Note: the PDK is modified. The flow below ran on IHP SG13G2 with a modified .lib file, in which the cells' delays, pin capacitances and power were randomly rescaled. The results are therefore not those of the original IHP SG13G2. The other PDK files (.lef, .gds, wire RC) are unchanged.

**config.mk**
```make
export PLATFORM = ihp-sg13g2
export DESIGN_NAME = display_scan_controller
export DESIGN_NICKNAME = d
export VERILOG_FILES = /design/src/rtl/display_scan_controller.sv
export SDC_FILE = /design/constraint.sdc
export NUM_CORES = 1
export LEC_CHECK = 0
export ABC_AREA = 1
export CORE_UTILIZATION = 55
export DETAILED_ROUTE_END_ITERATION = 6
export DONT_BUFFER_PORTS = 1
export GPL_ROUTABILITY_DRIVEN = 0
export HOLD_SLACK_MARGIN = 0.02
export LIB_FILES = /design/modified/sg13g2_stdcell_typ_1p20V_25C.lib
export PLACE_DENSITY = 0.74
export SETUP_SLACK_MARGIN = 0.5
export SLEW_MARGIN = 10
export SYNTH_ARGS = -nofsm -noshare
export SYNTH_HDL_FRONTEND = slang
export SYNTH_SLANG_ARGS = --single-unit
export TNS_END_PERCENT = 10
```
**constraint.sdc**
```tcl
create_clock -name clk_in -period 1.63 [get_ports clk_in]
set_input_delay 0.0815 -clock clk_in [delete_from_list [all_inputs] [get_ports clk_in]]
set_output_delay 0.0815 -clock clk_in [all_outputs]
set_load 0.1 [all_outputs]
```
**src/rtl/display_scan_controller.sv**
```systemverilog
// Multiplexed 7-seg scan scheduler: per-digit blanking, PWM on-window, tear-free BCD frame latch.
// Optional LEADING_ZERO_BLANK_EN keeps leading zero digits dark (rightmost digit always shown).
module display_scan_controller #(
  parameter int unsigned NUM_DIGITS   = 4,
  parameter int unsigned SLOT_CYCLES  = 16384,
  parameter int unsigned BLANK_CYCLES = 64,
  parameter int unsigned BRIGHT_W     = 4
) (
  input  logic                                          clk_in,
  input  logic                                          rst_n_in,
  input  logic                                          enable,
  input  logic [BRIGHT_W-1:0]                           brightness,
  input  logic [4*NUM_DIGITS-1:0]                       bcd_digits,
  output logic [NUM_DIGITS-1:0]                         digit_select,
  output logic [3:0]                                    digit_value,
  output logic [((NUM_DIGITS > 1) ? $clog2(NUM_DIGITS) : 1)-1:0] digit_index,
  output logic                                          frame_done
);

  localparam int unsigned CNT_W   = (SLOT_CYCLES > 1) ? $clog2(SLOT_CYCLES) : 1;
  localparam int unsigned END_W   = CNT_W + 1;
  localparam int unsigned IDX_W   = (NUM_DIGITS > 1) ? $clog2(NUM_DIGITS) : 1;
  localparam int unsigned ON_STEP = (SLOT_CYCLES - BLANK_CYCLES) >> BRIGHT_W;

  localparam logic [1:0] S_IDLE  = 2'd0;
  localparam logic [1:0] S_BLANK = 2'd1;
  localparam logic [1:0] S_ON    = 2'd2;
  localparam logic [1:0] S_OFF   = 2'd3;

  logic [1:0]              state, state_nxt;
  logic [CNT_W-1:0]        slot_cnt, cnt_nxt;
  logic [IDX_W-1:0]        idx_nxt;
  logic                    load_slot, load_frame;
  logic [BRIGHT_W-1:0]     bright_lat, cur_bright;
  logic [4*NUM_DIGITS-1:0] bcd_lat, cur_bcd;
  logic [END_W-1:0]        on_end;
  logic [3:0]              cur_digit;
  logic [NUM_DIGITS-1:0]   sel_nxt;
  logic                    frame_done_nxt;
  logic                    digit_lit;
`ifdef LEADING_ZERO_BLANK_EN
  logic [NUM_DIGITS-1:0]   lz_blank;
  logic                    leading;
`endif

  // Next-state/position; outputs are precomputed for the upcoming cycle so they line up with slot_cnt.
  always_comb begin
    state_nxt      = state;
    cnt_nxt        = slot_cnt;
    idx_nxt        = digit_index;
    load_slot      = 1'b0;
    load_frame     = 1'b0;
    cur_bright     = bright_lat;
    cur_bcd        = bcd_lat;
    on_end         = '0;
    cur_digit      = '0;
    sel_nxt        = '1;
    frame_done_nxt = 1'b0;
    digit_lit      = 1'b1;

    if (!enable) begin
      state_nxt = S_IDLE;
      cnt_nxt   = '0;
      idx_nxt   = '0;
    end else if (state == S_IDLE) begin
      cnt_nxt    = '0;
      idx_nxt    = '0;
      load_slot  = 1'b1;
      load_frame = 1'b1;
    end else if (slot_cnt == CNT_W'(SLOT_CYCLES - 1)) begin
      cnt_nxt    = '0;
      idx_nxt    = (digit_index == IDX_W'(NUM_DIGITS - 1)) ? '0 : digit_index + IDX_W'(1);
      load_slot  = 1'b1;
      load_frame = (idx_nxt == '0);
    end else begin
      cnt_nxt = slot_cnt + CNT_W'(1);
    end

    if (load_slot)  cur_bright = brightness;
    if (load_frame) cur_bcd    = bcd_digits;
    on_end = END_W'(BLANK_CYCLES) + END_W'(cur_bright) * END_W'(ON_STEP);

    for (int i = 0; i < NUM_DIGITS; i++) begin
      if (idx_nxt == IDX_W'(i)) cur_digit = cur_bcd[4*(NUM_DIGITS-1-i) +: 4];
    end

`ifdef LEADING_ZERO_BLANK_EN
    // A digit is blank while every digit from the left up to and including it is zero.
    leading  = 1'b1;
    lz_blank = '0;
    for (int i = 0; i < NUM_DIGITS; i++) begin
      if (cur_bcd[4*(NUM_DIGITS-1-i) +: 4] != 4'd0) leading = 1'b0;
      lz_blank[i] = leading && (i != NUM_DIGITS - 1);
      if (idx_nxt == IDX_W'(i)) digit_lit = !lz_blank[i];
    end
`endif

    if (enable) begin
      if (cnt_nxt < CNT_W'(BLANK_CYCLES))  state_nxt = S_BLANK;
      else if ({1'b0, cnt_nxt} < on_end)   state_nxt = S_ON;
      else                                 state_nxt = S_OFF;
    end

    if (state_nxt == S_ON && digit_lit) begin
      for (int i = 0; i < NUM_DIGITS; i++) begin
        if (idx_nxt == IDX_W'(i)) sel_nxt[NUM_DIGITS-1-i] = 1'b0;
      end
    end

    frame_done_nxt = (state_nxt != S_IDLE) && (idx_nxt == IDX_W'(NUM_DIGITS - 1)) &&
                     (cnt_nxt == CNT_W'(SLOT_CYCLES - 1));
  end

  always_ff @(posedge clk_in or negedge rst_n_in) begin
    if (!rst_n_in) begin
      state        <= S_IDLE;
      slot_cnt     <= '0;
      digit_index  <= '0;
      bright_lat   <= '0;
      bcd_lat      <= '0;
      digit_select <= '1;
      digit_value  <= '0;
      frame_done   <= 1'b0;
    end else begin
      state        <= state_nxt;
      slot_cnt     <= cnt_nxt;
      digit_index  <= idx_nxt;
      if (load_slot)  bright_lat  <= brightness;
      if (load_frame) bcd_lat     <= bcd_digits;
      if (load_slot)  digit_value <= cur_digit;
      digit_select <= sel_nxt;
      frame_done   <= frame_done_nxt;
    end
  end

endmodule

```
**ihp-sg13g2_excerpts/config.mk**
```make
# From ihp-sg13g2/config.mk (excerpt)
# The design's config.mk overrides what is set with ?=.
export DONT_USE_CELLS += \
sg13g2_lgcp_1 \
sg13g2_sighold \
sg13g2_slgcp_1 \
sg13g2_dfrbp_2
export CORE_MARGIN ?= 17.5
export PLACE_DENSITY ?= 0.65
export MIN_ROUTING_LAYER    ?= Metal2
export MAX_ROUTING_LAYER    ?= Metal5
```
**ihp-sg13g2_excerpts/tech.lef**
```lef
# From ihp-sg13g2/lef/sg13g2_tech.lef (excerpt)
LAYER Metal2
  TYPE ROUTING ;
  DIRECTION VERTICAL ;
  PITCH 0.48 ;
  WIDTH 0.20 ;
END Metal2
LAYER Metal3
  TYPE ROUTING ;
  DIRECTION HORIZONTAL ;
  PITCH 0.42 ;
  WIDTH 0.20 ;
END Metal3
LAYER Metal4
  TYPE ROUTING ;
  DIRECTION VERTICAL ;
  PITCH 0.48 ;
  WIDTH 0.20 ;
END Metal4
LAYER Metal5
  TYPE ROUTING ;
  DIRECTION HORIZONTAL ;
  PITCH 0.42 ;
  WIDTH 0.20 ;
END Metal5
# From ihp-sg13g2/lef/sg13g2_stdcell.lef (excerpt)
SITE CoreSite
  CLASS CORE ;
  SIZE 0.48 BY 3.78 ;
END CoreSite
```
**ihp-sg13g2_excerpts/setRC.tcl**
```tcl
# From ihp-sg13g2/setRC.tcl (excerpt)
# Resistance in kohm and capacitance in pF, per um of wire. Final timing uses extracted values instead.
set_layer_rc -layer Metal2 -resistance 2.53519E-03 -capacitance 1.69121E-04
set_layer_rc -layer Metal3 -resistance 1.54329E-03 -capacitance 1.82832E-04
set_layer_rc -layer Metal4 -resistance 6.31424E-04 -capacitance 1.66454E-04
set_layer_rc -layer Metal5 -resistance 6.84051E-04 -capacitance 8.57431E-05
set_wire_rc -signal -resistance 2.07259E-03 -capacitance 1.73072E-04
set_wire_rc -clock -resistance 2.48603E-03 -capacitance 1.44812E-04
```
**ihp-sg13g2_excerpts/modified/cells.lib**
```liberty
/* modified .lib (not the original values) */
/* Excerpt of the modified library that the flow read. It holds, for a selection of cell families,
   the type with the most total area after synthesis of run 1. Some cells of the worst setup path
   after layout of run 1 are included. Delay tables are given for some arcs of that path, cut to the
   rows and columns near its slews and loads. Of an arc's conditions, only those that set its delay
   on the path are kept. Further tables are examples, with their first few index points only.
   Everything else is left out. */
/* /design/modified/sg13g2_stdcell_typ_1p20V_25C.lib (modified) */
library (sg13g2_stdcell_typ_1p20V_25C) {
  delay_model : table_lookup;
  capacitive_load_unit (1,pf);
  leakage_power_unit : "1pW";
  time_unit : "1ns";
  voltage_unit : "1V";
  nom_voltage : 1.2;
  power_lut_template (POWER_7x7ds1) {
    variable_1 : input_transition_time;
    variable_2 : total_output_net_capacitance;
  }
  lu_table_template (TIMING_DELAY_7x7ds1) {
    variable_1 : input_net_transition;
    variable_2 : total_output_net_capacitance;
  }
  power_lut_template (passive_POWER_7x1ds1) {
    variable_1 : input_transition_time;
  }
  cell (sg13g2_a21oi_1) {
    area : 9.072;
    cell_leakage_power : 179.729;
    pin (Y) {
      direction : "output";
      function : "!((A1*A2)+B1)";
    }
    pin (A1) {
      direction : "input";
      capacitance : 0.00298378;
    }
    pin (A2) {
      direction : "input";
      capacitance : 0.003019;
    }
    pin (B1) {
      direction : "input";
      capacitance : 0.00284951;
    }
  }
  cell (sg13g2_a21oi_2) {
    area : 14.5152;
    pin (Y) {
      direction : "output";
      function : "!((A1*A2)+B1)";
      timing () {
        related_pin : "B1";
        timing_sense : negative_unate;
        timing_type : combinational;
        when : "(A1 * !A2)";
        cell_rise (TIMING_DELAY_7x7ds1) {
          index_1 ("0.0186, 0.0966, 0.174");
          index_2 ("0.001, 0.0468");
          values ( \
            "0.0293454, 0.129355", \
            "0.0482196, 0.155077", \
            "0.0592533, 0.179825" \
          );
        }
      }
    }
    pin (A1) {
      direction : "input";
      capacitance : 0.00575491;
    }
    pin (A2) {
      direction : "input";
      capacitance : 0.00601948;
    }
    pin (B1) {
      direction : "input";
      capacitance : 0.00558371;
    }
  }
  cell (sg13g2_and2_1) {
    area : 9.072;
    cell_leakage_power : 211.919;
    pin (X) {
      direction : "output";
      function : "(A*B)";
      timing () {
        related_pin : "A";
        timing_sense : positive_unate;
        timing_type : combinational;
        cell_rise (TIMING_DELAY_7x7ds1) {
          index_1 ("0.0186, 0.0966, 0.174");
          index_2 ("0.001, 0.0234");
          values ( \
            "0.0583418, 0.118872", \
            "0.0866687, 0.148056", \
            "0.105258, 0.167372" \
          );
        }
      }
    }
    pin (A) {
      direction : "input";
      capacitance : 0.00330533;
    }
    pin (B) {
      direction : "input";
      capacitance : 0.00329696;
    }
  }
  cell (sg13g2_buf_1) {
    area : 7.2576;
    pin (X) {
      direction : "output";
      function : "A";
      timing () {
        related_pin : "A";
        timing_sense : positive_unate;
        timing_type : combinational;
        cell_fall (TIMING_DELAY_7x7ds1) {
          index_1 ("0.0186, 0.0966, 0.174");
          index_2 ("0.001, 0.0234");
          values ( \
            "0.0363618, 0.0744448", \
            "0.0589821, 0.0980738", \
            "0.0727405, 0.11279" \
          );
        }
      }
    }
    pin (A) {
      direction : "input";
      capacitance : 0.00312348;
    }
  }
  cell (sg13g2_buf_4) {
    area : 14.5152;
    cell_leakage_power : 725.311;
    pin (X) {
      direction : "output";
      function : "A";
    }
    pin (A) {
      direction : "input";
      capacitance : 0.00510897;
    }
  }
  cell (sg13g2_dfrbpq_1) {
    area : 48.9888;
    cell_leakage_power : 602.409;
    pin (Q) {
      direction : "output";
      function : "IQ";
    }
    pin (CLK) {
      direction : "input";
      capacitance : 0.00376676;
      internal_power () {
        rise_power (passive_POWER_7x1ds1) {
          index_1 ("0.0186, 0.0966, 0.174");
          values ( \
            "0.0127038, 0.0122596, 0.0122899" \
          );
        }
      }
    }
    pin (D) {
      direction : "input";
      capacitance : 0.00193068;
    }
    pin (RESET_B) {
      direction : "input";
      capacitance : 0.00691786;
    }
    ff (IQ,IQN) {
      clear : "RESET_B'";
      clocked_on : "CLK";
      next_state : "D";
    }
  }
  cell (sg13g2_dfrbpq_2) {
    area : 50.8032;
    pin (Q) {
      direction : "output";
      function : "IQ";
      timing () {
        related_pin : "CLK";
        timing_sense : non_unate;
        timing_type : rising_edge;
        cell_rise (TIMING_DELAY_7x7ds1) {
          index_1 ("0.0186, 0.0966");
          index_2 ("0.001, 0.0468");
          values ( \
            "0.107187, 0.153117", \
            "0.131218, 0.177142" \
          );
        }
      }
    }
    pin (CLK) {
      direction : "input";
      capacitance : 0.00377952;
    }
    pin (D) {
      direction : "input";
      capacitance : 0.00193566;
    }
    pin (RESET_B) {
      direction : "input";
      capacitance : 0.00697778;
    }
    ff (IQ,IQN) {
      clear : "RESET_B'";
      clocked_on : "CLK";
      next_state : "D";
    }
  }
  cell (sg13g2_inv_1) {
    area : 5.4432;
    cell_leakage_power : 95.7649;
    pin (Y) {
      direction : "output";
      function : "!(A)";
      timing () {
        related_pin : "A";
        timing_sense : negative_unate;
        timing_type : combinational;
        cell_rise (TIMING_DELAY_7x7ds1) {
          index_1 ("0.0186, 0.0966, 0.174");
          index_2 ("0.001, 0.0234, 0.039");
          values ( \
            "0.013984, 0.0577299, 0.0871332", \
            "0.0270867, 0.0866177, 0.117193", \
            "0.0336323, 0.1095, 0.143641" \
          );
        }
      }
      internal_power () {
        related_pin : "A";
        rise_power (POWER_7x7ds1) {
          index_1 ("0.0186, 0.0966");
          index_2 ("0.001, 0.0234");
          values ( \
            "0.00244458, 0.00314357", \
            "0.00244385, 0.00275447" \
          );
        }
      }
    }
    pin (A) {
      direction : "input";
      capacitance : 0.00301082;
    }
  }
  cell (sg13g2_nand2_1) {
    area : 7.2576;
    cell_leakage_power : 99.1196;
    pin (Y) {
      direction : "output";
      function : "!(A*B)";
      internal_power () {
        related_pin : "B";
        rise_power (POWER_7x7ds1) {
          index_1 ("0.0186, 0.0966");
          index_2 ("0.001, 0.0234, 0.039");
          values ( \
            "0.00216751, 0.00233145, 0.00230402", \
            "0.001998, 0.00218019, 0.00218596" \
          );
        }
      }
    }
    pin (A) {
      direction : "input";
      capacitance : 0.00308795;
    }
    pin (B) {
      direction : "input";
      capacitance : 0.00318659;
    }
  }
  cell (sg13g2_nand3_1) {
    area : 9.072;
    pin (Y) {
      direction : "output";
      function : "!(A*B*C)";
      timing () {
        related_pin : "A";
        timing_sense : negative_unate;
        timing_type : combinational;
        cell_fall (TIMING_DELAY_7x7ds1) {
          index_1 ("0.0186, 0.0966");
          index_2 ("0.001, 0.0234");
          values ( \
            "0.0254792, 0.104541", \
            "0.0402639, 0.125907" \
          );
        }
      }
    }
    pin (A) {
      direction : "input";
      capacitance : 0.00308135;
    }
    pin (B) {
      direction : "input";
      capacitance : 0.00322015;
    }
    pin (C) {
      direction : "input";
      capacitance : 0.00318771;
    }
  }
  cell (sg13g2_nor2_1) {
    area : 7.2576;
    cell_leakage_power : 102.825;
    pin (Y) {
      direction : "output";
      function : "!(A+B)";
    }
    pin (A) {
      direction : "input";
      capacitance : 0.00380085;
    }
    pin (B) {
      direction : "input";
      capacitance : 0.00364882;
    }
  }
  cell (sg13g2_nor4_2) {
    area : 21.7728;
    pin (Y) {
      direction : "output";
      function : "!(A+B+C+D)";
      timing () {
        related_pin : "A";
        timing_sense : negative_unate;
        timing_type : combinational;
        cell_rise (TIMING_DELAY_7x7ds1) {
          index_1 ("0.0186, 0.0966, 0.174");
          index_2 ("0.001, 0.0468");
          values ( \
            "0.0733946, 0.254835", \
            "0.0901956, 0.271999", \
            "0.101187, 0.284892" \
          );
        }
      }
    }
    pin (A) {
      direction : "input";
      capacitance : 0.0071986;
    }
    pin (B) {
      direction : "input";
      capacitance : 0.00714645;
    }
    pin (C) {
      direction : "input";
      capacitance : 0.00709007;
    }
    pin (D) {
      direction : "input";
      capacitance : 0.00691746;
    }
  }
  cell (sg13g2_o21ai_1) {
    area : 9.072;
    cell_leakage_power : 179.829;
    pin (Y) {
      direction : "output";
      function : "!((A1+A2)*B1)";
      timing () {
        related_pin : "A1";
        timing_sense : negative_unate;
        timing_type : combinational;
        cell_rise (TIMING_DELAY_7x7ds1) {
          index_1 ("0.0186, 0.0966, 0.174");
          index_2 ("0.001, 0.0234, 0.039");
          values ( \
            "0.0447838, 0.14983, 0.221759", \
            "0.0638834, 0.171541, 0.24366", \
            "0.0763023, 0.190123, 0.262505" \
          );
        }
      }
    }
    pin (A1) {
      direction : "input";
      capacitance : 0.00337155;
    }
    pin (A2) {
      direction : "input";
      capacitance : 0.0033406;
    }
    pin (B1) {
      direction : "input";
      capacitance : 0.00320963;
    }
  }
  cell (sg13g2_or2_1) {
    area : 9.072;
    cell_leakage_power : 190.726;
    pin (X) {
      direction : "output";
      function : "(A+B)";
      timing () {
        related_pin : "A";
        timing_sense : positive_unate;
        timing_type : combinational;
        cell_rise (TIMING_DELAY_7x7ds1) {
          index_1 ("0.0186, 0.0966");
          index_2 ("0.001, 0.0234");
          values ( \
            "0.0428387, 0.0929792", \
            "0.0710831, 0.121621" \
          );
        }
      }
    }
    pin (A) {
      direction : "input";
      capacitance : 0.00288844;
    }
    pin (B) {
      direction : "input";
      capacitance : 0.00268763;
    }
  }
}
```
(results with the modified .lib)
# Cells and area after synthesis of run 1, for the excerpt's cell types
synth_cells_by_type:
  columns: ["cell", "count", "total_area_um2"]
  rows:
  - ["dfrbpq_1", 47, 2302.5]
  - ["nand2_1", 63, 457.2]
  - ["inv_1", 57, 310.3]
  - ["nand3_1", 32, 290.3]
  - ["o21ai_1", 14, 127.0]
  - ["and2_1", 8, 72.6]
  - ["nor2_1", 10, 72.6]
  - ["buf_4", 2, 29.0]
  - ["or2_1", 3, 27.2]
  - ["a21oi_1", 1, 9.1]
  - ["types not in the excerpt (12)", 55, 549.8]
  - ["all cells", 292, 4247.5]

# Slew, load and delay along the final worst setup path of run 1
# With extracted wires. A load is pins plus wire; the timer also models wire resistance, so a delay can differ from the table's value at that load.
layout_path_start:
  kind: "flip-flop to flip-flop"
  launch_clock_arrival_ns: 0.1614
layout_arcs:
  columns: ["cell", "pins", "edge_in_out", "wire_delay_in_ns", "input_transition_ns", "fanout", "output_load_pF", "cell_delay_ns", "out_arrival_ns"]
  rows:
  - ["dfrbpq_2", "CLK -> Q", "rise -> rise", 0.0000, 0.0335, 2, 0.0114, 0.1222, 0.2836]
  - ["nand2_2", "B -> Y", "rise -> fall", 0.0001, 0.0238, 2, 0.0158, 0.0391, 0.3228]
  - ["nor2_2", "A -> Y", "fall -> rise", 0.0002, 0.0334, 2, 0.0090, 0.0449, 0.3679]
  - ["nand4_1", "A -> Y", "rise -> fall", 0.0001, 0.0354, 2, 0.0162, 0.1076, 0.4756]
  - ["buf_1", "A -> X", "fall -> fall", 0.0001, 0.1192, 1, 0.0043, 0.0688, 0.5445]
  - ["buf_2", "A -> X", "fall -> fall", 0.0000, 0.0184, 1, 0.0083, 0.0487, 0.5933]
  - ["buf_2", "A -> X", "fall -> fall", 0.0002, 0.0176, 1, 0.0092, 0.0493, 0.6427]
  - ["buf_2", "A -> X", "fall -> fall", 0.0002, 0.0184, 1, 0.0070, 0.0476, 0.6905]
  - ["buf_1", "A -> X", "fall -> fall", 0.0001, 0.0164, 1, 0.0060, 0.0442, 0.7348]
  - ["buf_1", "A -> X", "fall -> fall", 0.0001, 0.0192, 1, 0.0078, 0.0481, 0.7830]
  - ["buf_1", "A -> X", "fall -> fall", 0.0001, 0.0229, 1, 0.0042, 0.0430, 0.8261]
  - ["buf_2", "A -> X", "fall -> fall", 0.0000, 0.0158, 2, 0.0087, 0.0483, 0.8744]
  - ["nand3_1", "A -> Y", "fall -> rise", 0.0001, 0.0179, 2, 0.0123, 0.0333, 0.9079]
  - ["inv_2", "A -> Y", "rise -> fall", 0.0001, 0.0407, 2, 0.0127, 0.0258, 0.9338]
  - ["nor4_2", "A -> Y", "fall -> rise", 0.0002, 0.0192, 2, 0.0177, 0.1395, 1.0735]
  - ["inv_1", "A -> Y", "rise -> fall", 0.0004, 0.1327, 1, 0.0065, 0.0453, 1.1192]
  - ["a21oi_2", "B1 -> Y", "fall -> rise", 0.0001, 0.0309, 1, 0.0080, 0.0478, 1.1670]
  - ["nand2_2", "A -> Y", "rise -> fall", 0.0001, 0.0432, 1, 0.0068, 0.0277, 1.1948]
  - ["inv_2", "A -> Y", "fall -> rise", 0.0000, 0.0208, 1, 0.0074, 0.0188, 1.2136]
  - ["nand2_2", "A -> Y", "rise -> fall", 0.0001, 0.0151, 1, 0.0068, 0.0229, 1.2366]
  - ["nand2_2", "A -> Y", "fall -> rise", 0.0000, 0.0186, 1, 0.0070, 0.0169, 1.2535]
  - ["nand2_2", "A -> Y", "rise -> fall", 0.0001, 0.0159, 1, 0.0073, 0.0236, 1.2772]
  - ["nand2_2", "A -> Y", "fall -> rise", 0.0000, 0.0191, 5, 0.0258, 0.0324, 1.3096]
  - ["nand3_1", "A -> Y", "rise -> fall", 0.0007, 0.0368, 1, 0.0035, 0.0379, 1.3483]
  - ["inv_1", "A -> Y", "fall -> rise", 0.0000, 0.0440, 1, 0.0024, 0.0212, 1.3695]
layout_capture:
  arrival_ns: 1.3695
  t_required_ns: 1.7199
  setup_slack_ns: 0.3504

(results with the modified .lib)
==> summary.txt, run 1 <==
Placement
  • Detailed placement HPWL: 5.24 mm
  • Placed cell areas: 0.00425 sq mm
  • Port bufs: 0

Die
  • Die Y-Extent: 123 um
  • Die width: 123 um
  • Initial Utilization: 58.5%
  • Row count: 22
  • Io pins: 34
  • Core Box Area: 0.00726 sq mm
  • # Taps: 0
  • Die area: 0.0151 sq mm

Global routing
  • Vias in the first global route: 1965
  • Antenna violations before repair: 0
  • GR Util Metal3: 11.3%
  • Gr ovfl total: 0
  • First-pass GRT wire length: 12.3 mm
  • GR Layer Usage Metal2: 18.6%
  • Pin count of the biggest net entering global routing: 36
  • Total track usage: 7.24%
  • GRT busiest layer: Metal2
  • GR Util Metal4: 0%

Timing
  • # setup viols final: 0
  • Skew final: 0.00302 ns
  • Final period util: 78.5%
  • Least-Margin Pin Slew: 0.302 ns
  • Relative slew margins: 87.9%
  • Max-slew violations: 0
  • Max-fanout violation count: 0
  • Max Fclk: 781 MHz
  • Hold Vio Cnt, Final: 0
  • Setup TNS: 0 ns
  • Final critical-path required period: 1.28 ns
  • RSZ-0062 raised after global routing: yes

Clock network
  • H-tree depth: 3
  • Reg clk slew, reported paths: 0.03 ns
  • Clock buffer depth: 2
  • Clock Tree Root: buf_4
  • Clock sinks: 47
  • TritonCTS Buffers: 9
  • Insertion delay to the later sink of the worst-skew pair: 0.16 ns
  • CTS tree: built

Critical path
  • Critical path peak fanout: 5
  • Crit path launch: slot_cnt[0]
  • WP data required: 1.72 ns
  • Critical path, cell by cell: nand2_2, nor2_2, nand4_1, buf_1, buf_2, buf_2, buf_2, buf_1, buf_1, buf_1, buf_2, nand3_1, inv_2, nor4_2, inv_1, a21oi_2, nand2_2, inv_2, nand2_2, nand2_2, nand2_2, nand2_2, nand3_1, inv_1
  • WP data arrival: 1.37 ns
  • Crit path largest cell delay: 0.14 ns
  • Setup CP Type: reg2reg
  • Top cell by count, worst path: nand2_2
  • CP Capture Type: register
  • Crit path launch type: register
  • CP max-delay cell: nor4_2
  • Worst reg2reg startpoint: slot_cnt[0]

Routing
  • Vias: 2028
  • DR iter-0 viols: 150
  • Wire length per cell: 22.3 um
  • Detail Route Antenna Nets: 0
  • DR DRC count: 0
  • DRT Wirelength: 7.89 mm
  • DR vias/cell: 5.73
  • DR pass1 iterations: 4

Flow run
  • Max cap viols: 0

Finish
  • Antenna cell count: 0
  • Share of cells above drive strength 1: 11.9%
  • Final core utilization: 68.2%
  • Post-Layout Inst Area: 0.00495 sq mm
  • Area Growth Syn to Fin: 16.6%
  • Final nets: 378
  • Fill count: 330

Synthesis
  • Gate Count Post-Synth: 292
  • Sequential area share after synthesis: 54.2%
  • Synth Register Bits: 47
  • Synth Net Count: 315
  • Mean post-synth cell area: 14.5 sq um
  • Ys Warns: 1
  • Synth cell types: 22
  • Netlist Area Pre-Place: 0.00425 sq mm

Min path
  • Hold Path Class: in2reg
  • Min-delay src: bcd_digits[9]

Pwr
  • Static Leak: 232 nW
  • PwrDens: 564 mW/mm^2
  • Worst vdd ir: 4.47 mV

Status
  • Status: complete, no violations
power by group:
group,internal (mW),switching [mW]
combinational,0.0993,0.100
sequential,1.89,0.0718
clock,0.342,0.292
total,2.33,0.464
path summary, 6_finish.rpt:
check / cells after the start / slack (ns) / to
worst max-delay path: 24 / 0.35 / digit_select[0]
worst min-delay path: 2 / 0.05 / bcd_lat[9]
worst max register to register: 24 / 0.35 / digit_select[0]
worst min register to register: 2 / 0.19 / frame_done
max in group asynchronous: 4 / 0.97 / digit_value[0]
min in group asynchronous: 2 / 0.34 / slot_cnt[11]
registers in the layout, indices dropped and copies added (netlist names):
signal,count
frame_done,1
bcd_lat,16
slot_cnt,14
bright_lat,4
state,2
digit_value,4
digit_index,2
digit_select,4
routing by layer:
| layer | wire (um) | vias up |
|---|---|---|
| Metal5 | 0 | - |
| Metal4 | 371 | 0 |
| Metal3 | 3520 | 68 |
| Metal2 | 4000 | 888 |
| Metal1 | - | 1072 |
cell usage in the layout (no fill, tap or decap):
cell,count
a21oi_2,1
and2_1,8
buf_1,34
buf_2,7
buf_4,11
buf_8,1
dfrbpq_1,43
dfrbpq_2,4
dlygate4sd3_1,12
inv_1,55
inv_2,2
inv_4,1
nand2_1,57
nand2_2,10
nand2b_1,26
nand2b_2,1
nand3_1,32
nand3b_1,2
nand4_1,10
nor2_1,10
nor2_2,1
nor2b_1,1
nor2b_2,2
nor3_1,3
nor4_1,2
nor4_2,1
o21ai_1,14
or2_1,3
Yosys cell counts:
| master | n | area (sq um) |
|---|---|---|
| nand2_1 | 63 | 457 |
| inv_1 | 57 | 310 |
| dfrbpq_1 | 47 | 2300 |
| nand3_1 | 32 | 290 |
| nand2b_1 | 26 | 236 |
| o21ai_1 | 14 | 127 |
| nand4_1 | 10 | 109 |
| nor2_1 | 10 | 72.6 |
| and2_1 | 8 | 72.6 |
| nand2_2 | 4 | 43.5 |
| nor3_1 | 3 | 27.2 |
| nor4_1 | 3 | 32.7 |
| or2_1 | 3 | 27.2 |
| buf_4 | 2 | 29.0 |
| nand3b_1 | 2 | 25.4 |
| nor2b_2 | 2 | 25.4 |
| a21oi_1 | 1 | 9.07 |
| buf_2 | 1 | 9.07 |
| inv_2 | 1 | 7.26 |
| nand2b_2 | 1 | 14.5 |
| nor2_2 | 1 | 10.9 |
| nor2b_1 | 1 | 9.07 |
stage by stage:
step	std cells	total power, mW	setup slack [ns]	hold WS (ns)
finish	354	2.79	0.350	0.0509
global route	354	2.87	0.269	0.0393
CTS	341	2.80	0.419	0.0432
detailed placement	294	2.11	0.220	0.142
global placement	294	2.11	0.300	0.140
floorplan	292	2.09	0.512	0.144
layout make-up:
cell class | count | area [sq um] | share of cell area [%]
sequential | 47 | 2310 | 46.6
multi-input combinational | 184 | 1630 | 32.9
timing repair buffer | 55 | 550 | 11.1
inverter | 58 | 325 | 6.56
clock buffer | 10 | 140 | 2.82
logic make-up (layout without fill, tap and decap cells):
| kind of cell | after synthesis | in the layout | synth area share [%] |
|---|---|---|---|
| compound gates | 15 | 15 | 3.20 |
| flops | 47 | 47 | 54.2 |
| simple gates | 169 | 169 | 34.2 |
| buf+inv | 61 | 123 | 8.37 |
critical path, delay by kind of cell, from the launching register on:
family | cells | cell delay [ns]
AOI/OAI and AO/OA | 1 | 0.05
buffers and inverters | 12 | 0.52
DFF | 1 | 0.12
and+or+nand+nor | 11 | 0.52
repair_timing:
action / in CTS / in global routing
endpoints found under the setup margin: 23 / 26
gates cloned: 0 / 0
endpoints found under the hold margin: 46 / 0
hold buffers: 12 / 0
setup buffers: 25 / 4
pin swaps: 11 / 3
resized for setup: 17 / 9
(Power assumes the default switching activity.)
==> inputs of run 2 (changes only) <==
--- a/config.mk
+++ b/config.mk
@@ -5,14 +5,14 @@
 export SDC_FILE = /design/constraint.sdc
 export NUM_CORES = 1
 export LEC_CHECK = 0
-export ABC_AREA = 1
+export ABC_AREA = 0
 export CORE_UTILIZATION = 55
 export DETAILED_ROUTE_END_ITERATION = 6
 export DONT_BUFFER_PORTS = 1
 export GPL_ROUTABILITY_DRIVEN = 0
 export HOLD_SLACK_MARGIN = 0.02
 export LIB_FILES = /design/modified/sg13g2_stdcell_typ_1p20V_25C.lib
-export PLACE_DENSITY = 0.74
+export PLACE_DENSITY = 0.73
 export SETUP_SLACK_MARGIN = 0.5
 export SLEW_MARGIN = 10
 export SYNTH_ARGS = -nofsm -noshare
==> constraint.sdc (replaced) <==
create_clock -name clk_in -period 1.25 [get_ports clk_in]
set_input_delay 0.0625 -clock clk_in [delete_from_list [all_inputs] [get_ports clk_in]]
set_output_delay 0.0625 -clock clk_in [all_outputs]
set_load 0.1 [all_outputs]
(results with the modified .lib)
==> run 2 against run 1 <==
The run now ends with negative hold slack unresolved. Highest routed layer is now Metal5. Power rose by 37%. Clock power rose by 41%. Critical path type unchanged. Global-route usage rose by 0.65 points.
==> summary.txt, run 2 <==
Status
  • Status: finished, violations left
  • Failing checks: negative hold slack

Routing
  • Wire length per cell: 26.5 um
  • DR vias/cell: 6.43
  • DR DRC count: 0
  • Vias: 2116
  • DRT Wirelength: 8.72 mm
  • Detail Route Antenna Nets: 0
  • DR pass1 iterations: 4
  • DR iter-0 viols: 154

Global routing
  • Total track usage: 7.89%
  • Pin count of the biggest net entering global routing: 48
  • Gr ovfl total: 0
  • First-pass GRT wire length: 13.6 mm
  • Vias in the first global route: 2197
  • Antenna violations before repair: 0

Clock network
  • Insertion delay to the later sink of the worst-skew pair: 0.17 ns
  • H-tree depth: 3
  • TritonCTS Buffers: 9
  • CTS tree: built
  • Clock Tree Root: buf_4
  • Clock sinks: 47
  • Reg clk slew, reported paths: 0.04 ns
  • Clock buffer depth: 2

Die
  • Die Y-Extent: 126 um
  • Die area: 0.0158 sq mm
  • Core Box Area: 0.00785 sq mm
  • Io pins: 34
  • Die width: 126 um
  • Initial Utilization: 57.6%
  • Row count: 23
  • # Taps: 0

Critical path
  • CP Capture Type: register
  • Worst setup path endpoint: digit_select[2]
  • Crit path launch: slot_cnt[12]
  • Flop-to-flop setup slack: 0.09 ns
  • Reg2Reg Depth: 9
  • WP data required: 1.34 ns
  • WP data arrival: 1.25 ns
  • Reg-to-reg endpoint: digit_select[2]
  • Worst reg2reg startpoint: slot_cnt[12]
  • Setup CP Type: reg2reg
  • Crit path launch type: register
  • Critical path peak fanout: 4

Finish
  • Area Growth Syn to Fin: 19.1%
  • Post-Layout Inst Area: 0.00538 sq mm
  • Commonest non-fill, non-tap cells in the layout: buf_1, dfrbpq_1, nor2_1
  • Share of cells above drive strength 1: 13.1%
  • Final nets: 347
  • Antenna cell count: 0
  • Final Instance Count excl. Fillers: 329
  • Max FFs per register: 16
  • Largest regs: bcd_lat (16), slot_cnt (14)
  • Leading cell type in the layout, fill and taps excluded: buf_1
  • Reg with most FFs: bcd_lat

Placement
  • Detailed placement HPWL: 5.78 mm
  • Post-Place Cells: 265
  • Placed cell areas: 0.00460 sq mm
  • Port bufs: 0

Timing
  • Max Fclk: 861 MHz
  • Relative slew margins: 87.3%
  • Final period util: 92.9%
  • Max-slew violations: 0
  • RSZ-0062 raised after global routing: yes
  • Final critical-path required period: 1.16 ns
  • Least-Margin Pin Slew: 0.320 ns
  • Max-fanout violation count: 0
  • # setup viols final: 0
  • Worst Hold Margin: -0.0384 ns
  • Skew final: 0.00603 ns
  • Hold Vio Cnt, Final: 47

Synthesis
  • Simple-Gate Fraction of Synth Area: 20.4%
  • Post-synthesis mux area share: 11.2%
  • Synth cell types: 29
  • Synth Net Count: 276
  • Count leader, synth: dfrbpq_1
  • Main synth FF type: dfrbpq_1
  • Mean post-synth cell area: 17.9 sq um
  • Gate Count Post-Synth: 253
  • Synth Register Bits: 47
  • Yosys top cell area share: 51.0%
  • Post-synth top area cell: dfrbpq_1
  • Main combinational cell family by area after synthesis: simple AND/OR/NAND/NOR gates
  • Ys Warns: 1
  • Synth cell count leaders: dfrbpq_1, mux2_1, nor2_1
  • Post-synthesis compound-gate area fraction: 9.43%
  • Post-synthesis xor/xnor area fraction: 4.18%
  • Sequential area share after synthesis: 51.0%
  • Top cells by area, synth: dfrbpq_1, mux2_1, nor2_1
  • Netlist Area Pre-Place: 0.00452 sq mm

Pwr
  • Static Leak: 243 nW
  • Combinational power share: 8.5%
  • PwrDens: 713 mW/mm^2
  • Flop pwr share: 68.2%
  • Worst vdd ir: 5.35 mV
  • Switching portion of total power: 17.3%
  • Clock power share: 23.2%
  • Switch Pwr: 0.665 mW
  • Pint: 3.17 mW

Flow run
  • Max cap viols: 0

Min path
  • Hold Path Class: in2async
## run 2: cell types whose count changed after synthesis, sizes merged, moves of 5 or more
cell / previous run / this run
nor4: 3 / 11
buf: 3 / 8
a21oi: 1 / 8
a221oi: 0 / 6
inv: 58 / 16
mux2: 0 / 28
nand2: 67 / 13
nand2b: 27 / 2
a22oi: 0 / 6
nor2: 11 / 26
nand3: 32 / 9
xnor2: 0 / 9
## run 2: worst min path at each step
stage                     startpoint          end  slack (ns)  depth (start not counted)
after global placement      rst_n_in   bcd_lat[2]        0.14                          0
final                       rst_n_in  bcd_lat[10]       -0.04                          0
after CTS                   rst_n_in  bcd_lat[10]       -0.03                          0
after global routing        rst_n_in   bcd_lat[2]       -0.05                          0
after floorplan             rst_n_in   bcd_lat[0]        0.12                          0
after detailed placement      enable     state[0]        0.14                          1
## run 2: logic make-up after synthesis
| group | Yosys count |
|---|---|
| simple gates | 100 |
| flops | 47 |
| compound gates | 41 |
| mux | 28 |
| buf+inv | 24 |
| xor+xnor | 13 |
## run 2: per-layer routing
metal | wire length [um] | up-vias | track usage (%)
Metal1 | - | 1091 | -
Metal2 | 4420 | 976 | 19.7
Metal3 | 3940 | 46 | 12.7
Metal4 | 325 | 3 | 0
Metal5 | 27 | - | 0
## run 2: worst max-delay path, stage by stage, from the launching register on
cell and delay [ns]:
dfrbpq_1 0.15, nand4_1 0.14, or4_1 0.22, a21oi_2 0.10
mux2_2 0.18, o21ai_1 0.06, a21oi_1 0.03, o21ai_1 0.09
buf_2 0.09, nor3_2 0.02
## run 2: repair_timing
item                                    4_1_cts  5_1_grt
endpoints found under the setup margin       38       43
pin swaps                                    18       11
gates resized for setup                      15        8
hold endpoints to repair                     65       49
setup buffers                                21        9
hold buffers                                 16        2
## run 2: area by class of cell
| class | instances | area [sq um] |
|---|---|---|
| clock buffers | 10 | 140 |
| inverters | 16 | 87.1 |
| fillers | 381 | 2470 |
| multi-input cells | 182 | 2110 |
| flip-flops and latches | 47 | 2320 |
| clock inverters | 6 | 32.7 |
| repair buffers | 68 | 686 |
## run 2: per-stage QoR
stage / utilization [%] / hold slack (ns) / setup TNS (ns) / power, mW / setup WS (ns)
after global placement: 58.7 / 0.138 / 0 / 2.88 / 0.0520
after detailed placement: 58.7 / 0.144 / 0 / 2.88 / 0.0524
final: 68.6 / -0.0384 / 0 / 3.84 / 0.0887
after global routing: 68.6 / -0.0466 / -0.00910 / 3.96 / -0.00493
after floorplan: - / 0.125 / 0 / 2.84 / 0.106
after CTS: 66.8 / -0.0303 / 0 / 3.83 / 0.121
## run 2: power by group through the flow
stage                     registers, mW  clock network, mW  logic [mW]
final                              2.62              0.891       0.328
after global routing               2.63              0.977       0.354
after floorplan                    2.62                  0       0.214
after detailed placement           2.64                  0       0.244
after CTS                          2.62              0.906       0.305
after global placement             2.64                  0       0.241
==> inputs of run 3 (changes only) <==
--- a/config.mk
+++ b/config.mk
@@ -5,14 +5,15 @@
 export SDC_FILE = /design/constraint.sdc
 export NUM_CORES = 1
 export LEC_CHECK = 0
-export ABC_AREA = 0
+export ABC_AREA = 1
 export CORE_UTILIZATION = 55
+export CTS_CLUSTER_SIZE = 5
 export DETAILED_ROUTE_END_ITERATION = 6
 export DONT_BUFFER_PORTS = 1
 export GPL_ROUTABILITY_DRIVEN = 0
 export HOLD_SLACK_MARGIN = 0.02
 export LIB_FILES = /design/modified/sg13g2_stdcell_typ_1p20V_25C.lib
-export PLACE_DENSITY = 0.73
+export PLACE_DENSITY = 0.74
 export SETUP_SLACK_MARGIN = 0.5
 export SLEW_MARGIN = 10
 export SYNTH_ARGS = -nofsm -noshare
(results with the modified .lib)
==> run 3 against run 2 <==
The flow still finishes with violations (negative hold slack). Flip-flop and latch count unchanged. Die area down 4.3%. Register-to-register slack got worse by 0.02 ns. Count of clock-buffer cells in the layout stayed put. Hold slack better by 0.0017 ns. Largest cell class unchanged. Largest power group unchanged.
==> summary.txt, run 3 (synthesis results as in run 1) <==
Clock network
  • Insertion delay to the later sink of the worst-skew pair: 0.16 ns
  • Clock buffer depth: 2
  • Clock Tree Root: buf_4
  • TritonCTS Buffers: 9
  • H-tree depth: 3
  • Reg clk slew, reported paths: 0.03 ns
  • Clock sinks: 47
  • CTS tree: built

Finish
  • Fill count: 357
  • Final nets: 365
  • Share of cells above drive strength 1: 15.0%
  • Multi-input logic area: 0.00166 sq mm
  • Max FFs per register: 16
  • Commonest non-fill, non-tap cells in the layout: inv_1, nand2_1, dfrbpq_1
  • Reg with most FFs: bcd_lat
  • Largest regs: bcd_lat (16), slot_cnt (14)
  • Leading cell type in the layout, fill and taps excluded: inv_1
  • Area Growth Syn to Fin: 15.1%
  • Storage cell area: 0.00231 sq mm
  • Antenna cell count: 0

Routing
  • DR vias/cell: 5.80
  • DR DRC count: 0
  • Wire length per cell: 22.6 um
  • Detail Route Antenna Nets: 0
  • Vias: 1979
  • Metal3 wire length: 3.38 mm
  • Top layer reached by signal wires: Metal4
  • Metal2 Wirelength: 4.12 mm
  • DR iter-0 viols: 107
  • DR pass1 iterations: 4
  • DRT Wirelength: 7.71 mm
  • Metal4 WL: 218 um

Die
  • Core Box Area: 0.00726 sq mm
  • Initial Utilization: 58.5%
  • Die area: 0.0151 sq mm
  • Row count: 22
  • Die Y-Extent: 123 um
  • # Taps: 0
  • Die width: 123 um
  • Io pins: 34

Timing
  • Final Worst Setup Slack: 0.0724 ns
  • Setup TNS: 0 ns
  • Hold Vio Cnt, Final: 47
  • # setup viols final: 0
  • Final period util: 94.2%
  • Max-fanout violation count: 0
  • Max-slew violations: 0
  • Least-Margin Pin Slew: 0.311 ns
  • Worst Hold Margin: -0.0367 ns
  • Skew final: 0.00408 ns
  • Final critical-path required period: 1.18 ns
  • Relative slew margins: 87.6%
  • RSZ-0062 raised after global routing: yes
  • Max Fclk: 849 MHz

Status
  • Status: finished, violations left
  • Failing checks: negative hold slack

Placement
  • Port bufs: 0
  • Detailed placement HPWL: 5.18 mm
  • DP Worst Slack: -0.0206 ns

Global routing
  • Total track usage: 7.25%
  • Pin count of the biggest net entering global routing: 48
  • Gr ovfl total: 0
  • Vias in the first global route: 2003
  • First-pass GRT wire length: 12.3 mm
  • Antenna violations before repair: 0

Pwr
  • Static Leak: 228 nW
  • PwrDens: 746 mW/mm^2
  • Worst vdd ir: 9.18 mV

Min path
  • Hold Path Class: in2async

Critical path
  • Critical path peak fanout: 5
  • Setup CP Type: reg2reg
  • WP data arrival: 1.27 ns
  • CP Capture Type: register
  • WP data required: 1.34 ns
  • Crit path launch type: register

Flow run
  • Max cap viols: 0
## run 3: per-stage QoR
step,util [%],total power [mW],instances,instance area (sq um)
after detailed placement,58.9,2.75,298,4280
after CTS,66.0,3.65,337,4800
final,67.3,3.65,341,4890
after global placement,58.9,2.75,298,4280
after global routing,67.3,3.75,341,4890
after floorplan,-,2.72,292,4250
## run 3: area by class of cell
cell class,count,area share (%)
inverters,58,6.64
repair buffers,42,9.21
clock buffers,10,2.86
multi-input cells,184,34.0
flip-flops and latches,47,47.3
## run 3: where the power goes
part	total (mW)	switching (mW)	internal (mW)
combinational	0.260	0.117	0.142
sequential	2.56	0.0953	2.46
clock	0.829	0.383	0.446
## run 3: what timing repair did
action / in CTS / in global routing
setup buffers: 16 / 3
setup endpoints to repair: 37 / 39
gates resized for setup: 17 / 14
hold buffers: 13 / 1
pin swaps: 10 / 21
endpoints found under the hold margin: 62 / 48
## run 3: metal layers
layer / up-vias / track usage (%)
Metal1: 1042 / -
Metal2: 895 / 18.8
Metal3: 42 / 11.2
Metal4: 0 / 0
Metal5: - / 0
## run 3: critical path, stage by stage (launching register included)
cell	delay [ns]
dfrbpq_2	0.13
nand2_2	0.03
nor2_2	0.05
nand4_1	0.09
nor2b_2	0.05
nand4_1	0.11
nor2b_2	0.06
nand3_1	0.06
buf_2	0.07
nand2_2	0.04
buf_2	0.05
nand3_1	0.06
nand3_1	0.03
nand2_1	0.03
nand2_1	0.02
nand2_1	0.03
inv_1	0.02
nand2_1	0.02
nand2_1	0.02
nand2_1	0.03
nand2_2	0.04
nand3_1	0.04
inv_1	0.02
## run 3: worst paths after layout
path                                    to  slack (ns)  depth (start not counted)     startpoint
min                            bcd_lat[14]       -0.04                          0       rst_n_in
min reg2reg                    slot_cnt[0]        0.18                          1    slot_cnt[0]
max                        digit_select[1]        0.07                         22    slot_cnt[0]
max reg2reg                digit_select[1]        0.07                         22    slot_cnt[0]
min in group clk_in             bcd_lat[9]        0.03                          2  bcd_digits[9]
max in group asynchronous       bcd_lat[8]        1.25                          0       rst_n_in
